`config.mk`:
```
export PLATFORM = ihp-sg13g2
export DESIGN_NAME = sr_ff_bank
export DESIGN_NICKNAME = d
export VERILOG_FILES = /design/src/rtl/sr_ff_bank.sv
export SDC_FILE = /design/constraint.sdc
export NUM_CORES = 1
export LEC_CHECK = 0
export BUFFER_PORTS_ARGS = -buffer_cell sg13g2_buf_2
export CAP_MARGIN = 5
export CORE_ASPECT_RATIO = 1.2
export CORE_MARGIN = 20
export CORE_UTILIZATION = 46
export CTS_CLUSTER_SIZE = 6
export DETAILED_ROUTE_END_ITERATION = 7
export PLACE_DENSITY = 0.77
export SLEW_MARGIN = 0
export SYNTH_ARGS = -nofsm -noshare
export SYNTH_HDL_FRONTEND = slang
export SYNTH_SLANG_ARGS = --single-unit
export TNS_END_PERCENT = 20
```
`constraint.sdc`:
```
create_clock -name clk -period 1.1 [get_ports clk]
set_input_delay 0.22 -clock clk [delete_from_list [all_inputs] [get_ports clk]]
set_output_delay 0.22 -clock clk [all_outputs]
set_load 0.005 [all_outputs]
```
`src/rtl/sr_ff_bank.sv`:
```
// Bank of independent clocked set/reset flip-flops with programmable S=R=1 handling,
// registered rise/fall pulses, sticky illegal-command flags and a saturating illegal-cycle count.
module sr_ff_bank #(
  parameter int               WIDTH          = 8,
  parameter int               ILLEGAL_POLICY = 0,
  parameter logic [WIDTH-1:0] RESET_VAL      = '0,
  parameter int               CNT_W          = 8
) (
  input  logic               clk,
  input  logic               rst,
  input  logic               en,
  input  logic [2*WIDTH-1:0] sr,
  input  logic               err_clr,
  output logic [WIDTH-1:0]   q,
  output logic [WIDTH-1:0]   q_rise,
  output logic [WIDTH-1:0]   q_fall,
  output logic [WIDTH-1:0]   illegal,
  output logic [CNT_W-1:0]   illegal_cnt
);

  localparam int POL_SET    = 1;
  localparam int POL_RESET  = 2;
  localparam int POL_TOGGLE = 3;

  logic [WIDTH-1:0] q_next;
  logic [WIDTH-1:0] ill_vec;
  logic             any_ill;

  function automatic logic resolve(input logic s, input logic r, input logic cur);
    logic nxt;
    nxt = cur;
    unique case ({s, r})
      2'b00: nxt = cur;
      2'b01: nxt = 1'b0;
      2'b10: nxt = 1'b1;
      default: begin
        // S=R=1: anything other than the three defined policies holds.
        if (ILLEGAL_POLICY == POL_SET)         nxt = 1'b1;
        else if (ILLEGAL_POLICY == POL_RESET)  nxt = 1'b0;
        else if (ILLEGAL_POLICY == POL_TOGGLE) nxt = ~cur;
        else                                   nxt = cur;
      end
    endcase
    return nxt;
  endfunction

  function automatic logic [CNT_W-1:0] sat_inc(input logic [CNT_W-1:0] c);
    return (&c) ? c : c + CNT_W'(1);
  endfunction

  always_comb begin
    q_next  = q;
    ill_vec = '0;
    if (en) begin
      for (int i = 0; i < WIDTH; i++) begin
        q_next[i]  = resolve(sr[2*i+1], sr[2*i], q[i]);
        ill_vec[i] = sr[2*i+1] & sr[2*i];
      end
    end
  end

  assign any_ill = |ill_vec;

  // Register stage: q, edge pulses and error state all update together.
  always_ff @(posedge clk or posedge rst) begin
    if (rst) begin
      q           <= RESET_VAL;
      q_rise      <= '0;
      q_fall      <= '0;
      illegal     <= '0;
      illegal_cnt <= '0;
    end else begin
      q      <= q_next;
      q_rise <= q_next & ~q;
      q_fall <= ~q_next & q;
      // A fresh illegal command wins over a simultaneous clear.
      illegal <= err_clr ? ill_vec : (illegal | ill_vec);
      if (err_clr)
        illegal_cnt <= any_ill ? CNT_W'(1) : '0;
      else if (any_ill)
        illegal_cnt <= sat_inc(illegal_cnt);
    end
  end

endmodule

```
## Yosys cells after proc, flatten, opt, wreduce, memory -nomap -nowiden

Cells that the tools add are included.

| cells by class | value |
|---|---|
| add/subtract/negate cells | 1 |
| equality and inequality tests | 17 |
| reductions and logical operators | 4 |
| mux-type cells | 15 |
| bitwise gates (word level) | 13 |

Operators by type and width:

| kind | number |
|---|---|
| $mux W8 | 6 |
| $and A8 B8 Y8 | 2 |
| $eq A2 B1 Y1 const B | 8 |
| $eq A2 B2 Y1 const B | 8 |
| $not A8 Y8 | 2 |
| $pmux W1 S2 | 8 |
| $add A8 B1 Y8 const B | 1 |
| $and A1 B1 Y1 | 8 |
| $or A8 B8 Y8 | 1 |
| $reduce_and A8 Y1 | 1 |
| $reduce_or A8 Y1 | 1 |
| $ne A2 B2 Y1 const B | 1 |
| $reduce_and A2 Y1 | 1 |
| $reduce_bool A2 Y1 | 1 |
| $mux W1 | 1 |

| word-level totals | value |
|---|---|
| register bits after elaboration | 40 |
| output and inout bits | 40 |
| word-level logic and storage cells | 55 |

## Longest topological paths before layout

Gate-level depths: netlist of the first run.

| logic depth | value |
|---|---|
| depth in word-level cells | 5 |
| gate-level depth with buffers | 5 |

## Least setup slack after synthesis of the first run

Ideal clock, no wire load.

| timing | value |
|---|---|
| kind | input -> register |
| from | in sr[15] |
| to | reg illegal_cnt[3] |
| arrival | 799 ps |
| cell stages on the path | 5 |
| library setup time | 122 ps |
| setup slack | 179 ps |
| path buffers | 1 |
| required time | 978 ps |
| path through | a22oi_1 > and4_1 > buf_4 > nor4_1 > mux2_1 |

| on the way | value |
|---|---|
| cells in the longest elaborated chain, start to end | 5 |

Ends and longest elaborated chain:

| what | line | RTL |
|---|---|---|
| start: declaration | 12 | `input logic [2*WIDTH-1:0] sr,` |
| $and A1 B1 Y1 | 57 | `ill_vec[i] = sr[2*i+1] & sr[2*i];` |
| $mux W8 | 54 | `if (en) begin` |
| $reduce_or A8 Y1 | 62 | `assign any_ill = \|ill_vec;` |
| $reduce_bool A2 Y1 (no line) | -- |  |
| $reduce_and A2 Y1 (no line) | -- |  |
| end signal: assignment | 79 | `illegal_cnt <= any_ill ? CNT_W'(1) : '0;` |
| end signal: assignment | 81 | `illegal_cnt <= sat_inc(illegal_cnt);` |
| end: declaration | 18 | `output logic [CNT_W-1:0] illegal_cnt` |

No other way between the ends.
A chain may end at the register's enable or synchronous reset.

## Worst setup path after layout of the first run

| timing | value |
|---|---|
| from | reg illegal_cnt[1] |
| to | reg illegal_cnt[2] |

| on the way | value |
|---|---|
| cells in the longest elaborated chain, start to end | 4 |
| elaborated cells between the ends (all ways) | 7 |
| those cells by class | 1 x add/sub; 1 x eq/ne; 3 x mux; 2 x reduce/logical |

Ends and longest elaborated chain:

| what | line | RTL |
|---|---|---|
| $add A8 B1 Y8 | 48 | `return (&c) ? c : c + CNT_W'(1);` |
| $mux W8 | 48 |  |
| $mux W8 | 80 | `else if (any_ill)` |
| $mux W8 | 78 | `if (err_clr)` |

Parallel ways exist; a longest one is shown, timed or not. The select of a mux whose other input is x is not followed.

==> impl_metrics.toml, run 1 <==
[run_status]
run_status = "complete, no violations"

[power]
share_comb_of_total_power = 0.087
cell_internal_pwr_mw = 2.47
peakVddDrop_uv = 5310
total_switching_power_mw = 0.471
power.share.switching = 0.160
power_after_layout_mw = 2.94
power_per_cell_area_nw_per_um2 = 737
power_frac_clock = 0.200
cellLeakagePower_nw = 179
pwr-share-seq = 0.713

[cts]
cts_max_level = 3
ctsLongestPathBuffers = 2
cts.repair.resized = 0
postCtsSetupBuffers = 0
tritoncts_clock_tree = "done"
clk_pin_slew_ns = 0.04
clock_latency_ns = 0.22
clockRootBuffer = "buf_4"
postCtsHoldBufs = 0
cts_buffers = 9
cts.sinks = 40

[timing]
report.final.hold_viol_count = 0
rsz0062_at_grt = "no"
finalSetupViolations = 0
timing.hold.ws_ns = 0.217
pins_over_their_fanout_limit = 0
finalCriticalPeriod_ns = 1.02
worstMarginPinSlew_ns = 0.218
maxClockFrequency_ghz = 0.979
least_setup_slack_across_all_paths_after_layout_ns = 0.0789
relative_max_transition_margin = 0.913
post-route-period-util = 0.928
final_max_slew_viol_count = 0
timing.clock.skew_ns = 0.00286

[global_routing]
grt_max_degree = 9
grt_antenna_before_repair = 0
grt_first_pass_wirelength_um = 9820
track_usage = 0.0592
grt_remaining_overflow = 0
vias_in_the_first_global_route = 1525

[worst_setup_path]
critPathKind = "reg -> reg"
end_kind = "flop"
worst-endpoint-arrival_ns = 1.12
setup.worst_path.start_class = "flop"
worst_r2r_startpoint = "illegal_cnt[1]"
timing.critical_path.fanout_max = 6
required_ns = 1.20
worstSetupStartpoint = "illegal_cnt[1]"

[detailed_routing]
drt_pre_antenna_iters = 4
detailroute.via_count = 1490
final_routed_drc_violation_total = 0
first_iter_violations = 102
detail_route.wirelength_um = 6320
viasPerCell = 5.80
wl_per_cell_um = 24.6
antenna_left = 0

[placed_design]
placedInstanceArea_um2 = 3850
place.gp.congestion = 0.571
hpwl_um = 5150
dpl_worst_slack_ns = -0.0282
placement.io_buffers = 59

[finish]
synthToLayoutAreaGrowth_pct = 25.5
final_cell_mix = "63 x buf_2, 40 x dfrbpq_1, 26 x buf_1, 24 x o21ai_1, 19 x inv_1"
post-route-cell-area_um2 = 3980
num_antenna_cells = 0
fin_nets = 279
drive_gt1_frac = 0.292
layout_commonest_cell = "buf_2"
number_of_fill_cells = 352
post-route-util = 0.608

[die]
num_tap_cells = 0
fp-row-count = 23
coreArea_um2 = 6550
io-pin-count = 60
die_width_um = 116
start_util = 0.485
dieHeight_um = 131
die_area_um2 = 15200

[min_path]
timing.hold.worst.class = "in -> reg"
hold_start = "en"

[logic_synthesis]
synth_top_area_frac = 0.617
postSynth.topFlopCell = "dfrbpq_1"
mappedNetlistArea_um2 = 3180
synthesis.area_per_instance_um2 = 19.1
ys_types = 21
seq_area_frac_synth = 0.617
postSynthRegisterBits = 40
synth.net_count = 186
synth_area_leader_cell = "dfrbpq_1"
synthTopCellsByArea = "dfrbpq_1 62%, o21ai_1 6.9%, nor4_1 3.8%"
yosysWarningCount = 1
syn-instance-count = 166

[run]
cap_viol_max_count = 0
-- cell families after synthesis --
family	synth area share
AOI/OAI and AO/OA	0.114
buffers and inverters	0.0606
DFF	0.617
muxes	0.0343
and+or+nand+nor	0.174
-- path summary, 6_finish.rpt --
check	endpoint	cells past startpoint	slack, ns
max in group asynchronous	illegal[1]	4	0.52
min in group asynchronous	illegal_cnt[7]	2	0.24
max	illegal_cnt[2]	4	0.08
min reg2reg	illegal[6]	2	0.29
max reg2reg	illegal_cnt[2]	4	0.08
min	q_fall[3]	2	0.22
-- stage by stage --
| step | cells | TNS (ns) |
|---|---|---|
| 6_report | 257 | 0 |
| 5_1_grt | 257 | 0 |
| 4_1_cts | 257 | 0 |
| 3_5_place_dp | 248 | -0.0446 |
| 3_3_place_gp | 248 | 0 |
| 2_1_floorplan | 166 | 0 |
-- final cells by class --
cell class,instances,area (um^2),area share
flip-flops and latches,40,1960,0.492
multi-input cells,99,1020,0.257
repair buffers,89,760,0.191
clock buffers,9,131,0.0328
inverters,20,111,0.0278
-- flip-flops by register name, indices dropped and copies added, names as in the netlist --
register and count:
illegal_cnt 8, illegal 8, q 8, q_fall 8, q_rise 8
-- critical path, stage by stage (launching register included) --
cell and delay (ns):
dfrbpq_1 0.25, nand3_1 0.18, nor3_2 0.22, nor4_1 0.11
mux2_1 0.15
-- cell usage after synthesis, types with 3 or more instances --
master     n
and4_1     8
nand2_1    5
mux2_1     6
nand3_1   10
dfrbpq_1  40
inv_1     20
a21oi_1   10
nor4_1    11
buf_1      3
a22oi_1    5
nor2b_1    5
nor2_1     6
o21ai_1   24
nor3_1     4
-- power by group through the flow --
stage	clock, mW	combinational (mW)	sequential, mW
after floorplan	0	0.106	2.11
after global placement	0	0.253	2.11
after detailed placement	0	0.259	2.12
after CTS	0.600	0.260	2.09
after global routing	0.649	0.286	2.10
final	0.587	0.256	2.09
-- layer usage --
metal   part of all wire  track usage  wire length [um]
Metal2              0.54        0.155              3420
Metal3              0.44       0.0900              2760
Metal4             0.022            0               139
Metal5                 0            0                 0
No activity file was read; power rests on OpenSTA's default activity.
==> run 2, diff against run 1 <==
--- a/config.mk
+++ b/config.mk
@@ -13,6 +13,7 @@
 export CTS_CLUSTER_SIZE = 6
 export DETAILED_ROUTE_END_ITERATION = 7
 export PLACE_DENSITY = 0.77
+export SETUP_SLACK_MARGIN = 0.4
 export SLEW_MARGIN = 0
 export SYNTH_ARGS = -nofsm -noshare
 export SYNTH_HDL_FRONTEND = slang
==> run 2 against run 1 <==
Cell count rose by 8.6%. Clock power grew 17%. First-iteration DRC count shrank 18%. Sequential power about the same. Global-route usage grew 0.34 points. Count of clock-buffer cells in the layout is 6 higher. Routed wire length rose by 9.9%. Non-clock buffer count rose by 16. Combinational power is 13% higher. Sequential share of layout area fell by 3.0 points. Utilization is 4.4 points higher. Largest cell class unchanged. Highest routed layer unchanged.
==> impl_metrics.toml, run 2 (same netlist as run 1, synthesis figures left out) <==
[worst_setup_path]
r2r_slack_ns = 0.17
worst-endpoint-arrival_ns = 1.03
setup.worst_path.start_class = "flop"
worst_r2r_startpoint = "illegal_cnt[0]"
critPathKind = "reg -> reg"
worstSetupStartpoint = "illegal_cnt[0]"
critical_path.reg2reg.endpoint = "illegal_cnt[2]"
cp-endpoint = "illegal_cnt[2]"
end_kind = "flop"
timing.critical_path.fanout_max = 5
reg2reg_depth = 5
required_ns = 1.21

[die]
start_util = 0.485
die_width_um = 116
dieHeight_um = 131
coreArea_um2 = 6550
io-pin-count = 60
num_tap_cells = 0
fp-row-count = 23
die_area_um2 = 15200

[power]
peakVddDrop_uv = 4940
power_per_cell_area_nw_per_um2 = 718
share_comb_of_total_power = 0.094
pwr-share-seq = 0.683
cellLeakagePower_nw = 170
power_after_layout_mw = 3.07
cell_internal_pwr_mw = 2.55
power.share.switching = 0.170
power_frac_clock = 0.223
total_switching_power_mw = 0.520

[timing]
timing.hold.ws_ns = 0.224
report.final.hold_viol_count = 0
pins_over_their_fanout_limit = 0
fin_setup_tns_ns = 0
timing.clock.skew_ns = 0.00504
post-route-period-util = 0.843
relative_max_transition_margin = 0.907
rsz0062_at_grt = "yes"
worstMarginPinSlew_ns = 0.234
finalSetupViolations = 0
finalCriticalPeriod_ns = 0.927
maxClockFrequency_ghz = 1.08
final_max_slew_viol_count = 0

[global_routing]
track_usage = 0.0626
grt_max_degree = 9
vias_in_the_first_global_route = 1515
grt_first_pass_wirelength_um = 10300
grt_antenna_before_repair = 0
grt_remaining_overflow = 0

[finish]
synthToLayoutAreaGrowth_pct = 34.5
finish.cell_count_without_fillers = 279
number_of_fill_cells = 326
num_antenna_cells = 0
fin_nets = 295
post-route-util = 0.652
final_cell_mix = "62 x buf_2, 46 x buf_1, 34 x dfrbpq_1, 24 x o21ai_1, 19 x inv_1"
seqCellArea_um2 = 1970
multi_input_area_um2 = 1090
layout_commonest_cell = "buf_2"
drive_gt1_frac = 0.326

[min_path]
timing.hold.worst.class = "in -> reg"

[detailed_routing]
final_routed_drc_violation_total = 0
viasPerCell = 5.81
detail_route.wirelength_um = 6940
antenna_left = 0
detailroute.via_count = 1622
drt_pre_antenna_iters = 4
first_iter_violations = 84
wl_per_cell_um = 24.9

[run_status]
run_status = "complete, no violations"

[placed_design]
placement.io_buffers = 59
placed_cells_incl_taps = 252
hpwl_um = 5130
place.gp.congestion = 0.575

[cts]
ctsLongestPathBuffers = 2
cts.sinks = 40
postCtsHoldBufs = 0
tritoncts_clock_tree = "done"
cts_buffers = 9
clk_pin_slew_ns = 0.04
clock_latency_ns = 0.23
cts_max_level = 3
clockRootBuffer = "buf_4"

[run]
cap_viol_max_count = 0
[run 2: worst min path at each step]
| stage | from | end | slack [ns] | cells after the start |
|---|---|---|---|---|
| 3_3_place_gp | illegal[0] | illegal[0] | 0.28 | 2 |
| 2_1_floorplan | illegal[0] | illegal[0] | 0.28 | 2 |
| 4_1_cts | err_clr | illegal[0] | 0.22 | 2 |
| 3_5_place_dp | illegal[0] | illegal[0] | 0.28 | 2 |
| 5_1_grt | err_clr | illegal[0] | 0.22 | 2 |
| 6_report | err_clr | illegal[0] | 0.22 | 2 |
[run 2: layout make-up]
type	count	area share
clock buffer	15	0.0408
inverter	20	0.0268
multi-input combinational	99	0.255
sequential	40	0.461
timing repair buffer	105	0.216
[run 2: power groups by stage]
stage / clock network (mW) / registers, mW / logic (mW)
global route: 0.758 / 2.10 / 0.318
floorplan: 0 / 2.11 / 0.110
CTS: 0.696 / 2.09 / 0.278
finish: 0.685 / 2.09 / 0.288
detailed placement: 0 / 2.12 / 0.264
global placement: 0 / 2.12 / 0.259
[run 2: worst max-delay path, cell delays in order (launching register included)]
cell	delay, ns
dfrbpq_2	0.21
nand4_1	0.16
nor3_2	0.13
buf_8	0.12
nor4_2	0.04
mux2_1	0.15
[run 2: metal layers]
layer	vias to the layer above	GRT usage	wire length, um
Metal5	-	0	0
Metal4	0	0.00281	183
Metal3	49	0.0886	2830
Metal2	727	0.170	3920
Metal1	846	-	-
[run 2: what timing repair did]
item / 4_1_cts / 5_1_grt
setup endpoints to repair: 39 / 60
pin swaps: 6 / 3
setup buffers: 10 / 2
resized for setup: 2 / 7
[run 2: stage by stage]
step           worst slack (ns)  cell area (um^2)
3_5_place_dp            0.00503              3940
4_1_cts                   0.219              4210
2_1_floorplan             0.196              3240
5_1_grt                   0.122              4270
6_report                  0.173              4270
3_3_place_gp             0.0131              3940
==> run 3, diff against run 2 <==
--- a/config.mk
+++ b/config.mk
@@ -9,10 +9,10 @@
 export CAP_MARGIN = 5
 export CORE_ASPECT_RATIO = 1.2
 export CORE_MARGIN = 20
-export CORE_UTILIZATION = 46
+export CORE_UTILIZATION = 51
 export CTS_CLUSTER_SIZE = 6
 export DETAILED_ROUTE_END_ITERATION = 7
-export PLACE_DENSITY = 0.77
+export PLACE_DENSITY = 0.81
 export SETUP_SLACK_MARGIN = 0.4
 export SLEW_MARGIN = 0
 export SYNTH_ARGS = -nofsm -noshare
==> constraint.sdc (replaced) <==
create_clock -name clk -period 0.9 [get_ports clk]
set_input_delay 0.18 -clock clk [delete_from_list [all_inputs] [get_ports clk]]
set_output_delay 0.18 -clock clk [all_outputs]
set_load 0.005 [all_outputs]
==> run 3 against run 2 <==
The run now ends with setup timing unresolved. Global-route usage grew 0.66 points. Design area up 8.4%. Power is 23% higher. Non-clock buffer count grew 15. Worst hold slack got worse by 0.039 ns. Largest power group unchanged. Highest routed layer is now Metal5.
==> impl_metrics.toml, run 3 (same netlist as run 1, synthesis figures left out) <==
[die]
die_area_um2 = 14200
die_width_um = 112
num_tap_cells = 0
start_util = 0.534
dieHeight_um = 126
coreArea_um2 = 5950
io-pin-count = 60
fp-row-count = 22

[detailed_routing]
wl_per_cell_um = 25.4
detail_route.wirelength_um = 7330
first_iter_violations = 127
antenna_left = 0
drt_pre_antenna_iters = 4
viasPerCell = 5.77
detailroute.via_count = 1663
final_routed_drc_violation_total = 0

[timing]
timing.clock.skew_ns = 0.00599
timing.hold.ws_ns = 0.185
post-route-period-util = 1.04
report.final.hold_viol_count = 0
worstMarginPinSlew_ns = 0.250
maxClockFrequency_ghz = 1.07
least_setup_slack_across_all_paths_after_layout_ns = -0.0375
fin_setup_tns_ns = -0.122
finalSetupViolations = 6
rsz0062_at_grt = "yes"
pins_over_their_fanout_limit = 0
finalCriticalPeriod_ns = 0.937
final_max_slew_viol_count = 0
relative_max_transition_margin = 0.900

[finish]
num_antenna_cells = 0
post-route-cell-area_um2 = 4630
final_cell_mix = "64 x buf_2, 40 x buf_1, 28 x dfrbpq_1, 24 x o21ai_1, 18 x inv_1"
synthToLayoutAreaGrowth_pct = 45.8
number_of_fill_cells = 237
layout_commonest_cell = "buf_2"
fin_nets = 310
finish.cell_count_without_fillers = 288
drive_gt1_frac = 0.413

[power]
power_per_cell_area_nw_per_um2 = 812
peakVddDrop_uv = 15000
cellLeakagePower_nw = 124

[worst_setup_path]
timing.critical_path.fanout_max = 3
critical_path.reg2reg.endpoint = "illegal_cnt[0]"
worst_r2r_startpoint = "illegal_cnt[0]"
required_ns = 0.99
worst-endpoint-arrival_ns = 1.03
end_kind = "flop"
reg2reg_depth = 6
critPathKind = "reg -> reg"
r2r_slack_ns = -0.04
setup.worst_path.start_class = "flop"

[global_routing]
vias_in_the_first_global_route = 1611
grt_remaining_overflow = 0
grt_max_degree = 9
grt_first_pass_wirelength_um = 10500
track_usage = 0.0692
grt_antenna_before_repair = 0

[run]
cap_viol_max_count = 0

[cts]
tritoncts_clock_tree = "done"
cts.sinks = 40
cts_buffers = 9
cts_max_level = 3
clk_pin_slew_ns = 0.04
postCtsHoldBufs = 0
clock_latency_ns = 0.22
clockRootBuffer = "buf_4"
ctsLongestPathBuffers = 2

[min_path]
timing.hold.worst.class = "in -> async"

[placed_design]
placedInstanceArea_um2 = 4040
placed_cells_incl_taps = 271
placement.io_buffers = 59
place.gp.congestion = 0.549
hpwl_um = 5300

[run_status]
run_status = "finished, violations left"
violated_checks = "setup timing"
==> run 3: stage by stage <==
step | utilization | setup slack, ns | total power, mW
3_3_place_gp | 0.680 | -0.179 | 2.91
2_1_floorplan | - | 0.0188 | 2.71
6_report | 0.778 | -0.0375 | 3.76
5_1_grt | 0.778 | -0.107 | 3.89
3_5_place_dp | 0.680 | -0.160 | 2.92
4_1_cts | 0.745 | -0.0175 | 3.70
==> run 3: per-layer routing <==
metal   vias up  share of wire  global-route usage  wire, um
Metal5        -         0.0011                   0         8
Metal4        2          0.031                   0       225
Metal2      748           0.56               0.184      4110
Metal3       45           0.41               0.104      2980
Metal1      868              -                   -         -
==> run 3: worst max-delay path by stage <==
stage / start / endpoint / slack (ns) / depth (start not counted)
final: illegal_cnt[0] / illegal_cnt[0] / -0.04 / 6
after global routing: illegal_cnt[4] / illegal_cnt[0] / -0.11 / 6
after CTS: illegal_cnt[1] / illegal_cnt[5] / -0.02 / 4
after detailed placement: sr[9] / illegal_cnt[4] / -0.16 / 5
after global placement: sr[15] / illegal_cnt[0] / -0.18 / 6
after floorplan: sr[15] / illegal_cnt[5] / 0.02 / 5
==> run 3: critical path: stages (launching register included) <==
cell      delay [ns]
dfrbpq_2        0.21
nand4_1         0.14
nor3_2          0.14
buf_1           0.11
nor3_2          0.04
buf_1           0.09
a22oi_1         0.07
==> run 3: area by class of cell <==
class,instances,area [um^2],area share
Clock buffer,9,131,0.0282
Timing Repair Buffer,120,1270,0.274
Inverter,20,123,0.0267
Multi-Input combinational cell,99,1120,0.243
Sequential cell,40,1980,0.428
==> run 3: repair_timing <==
action / CTS / global route
endpoints found under the setup margin: 80 / 62
resized for setup: 43 / 24
setup buffers: 7 / 1
pin swaps: 13 / 11
==> run 3: where the power goes <==
part	total, mW	internal (mW)	switching (mW)
Combinational	0.450	0.236	0.214
Clock	0.734	0.366	0.368
Sequential	2.57	2.52	0.0514
Total	3.76	3.12	0.633
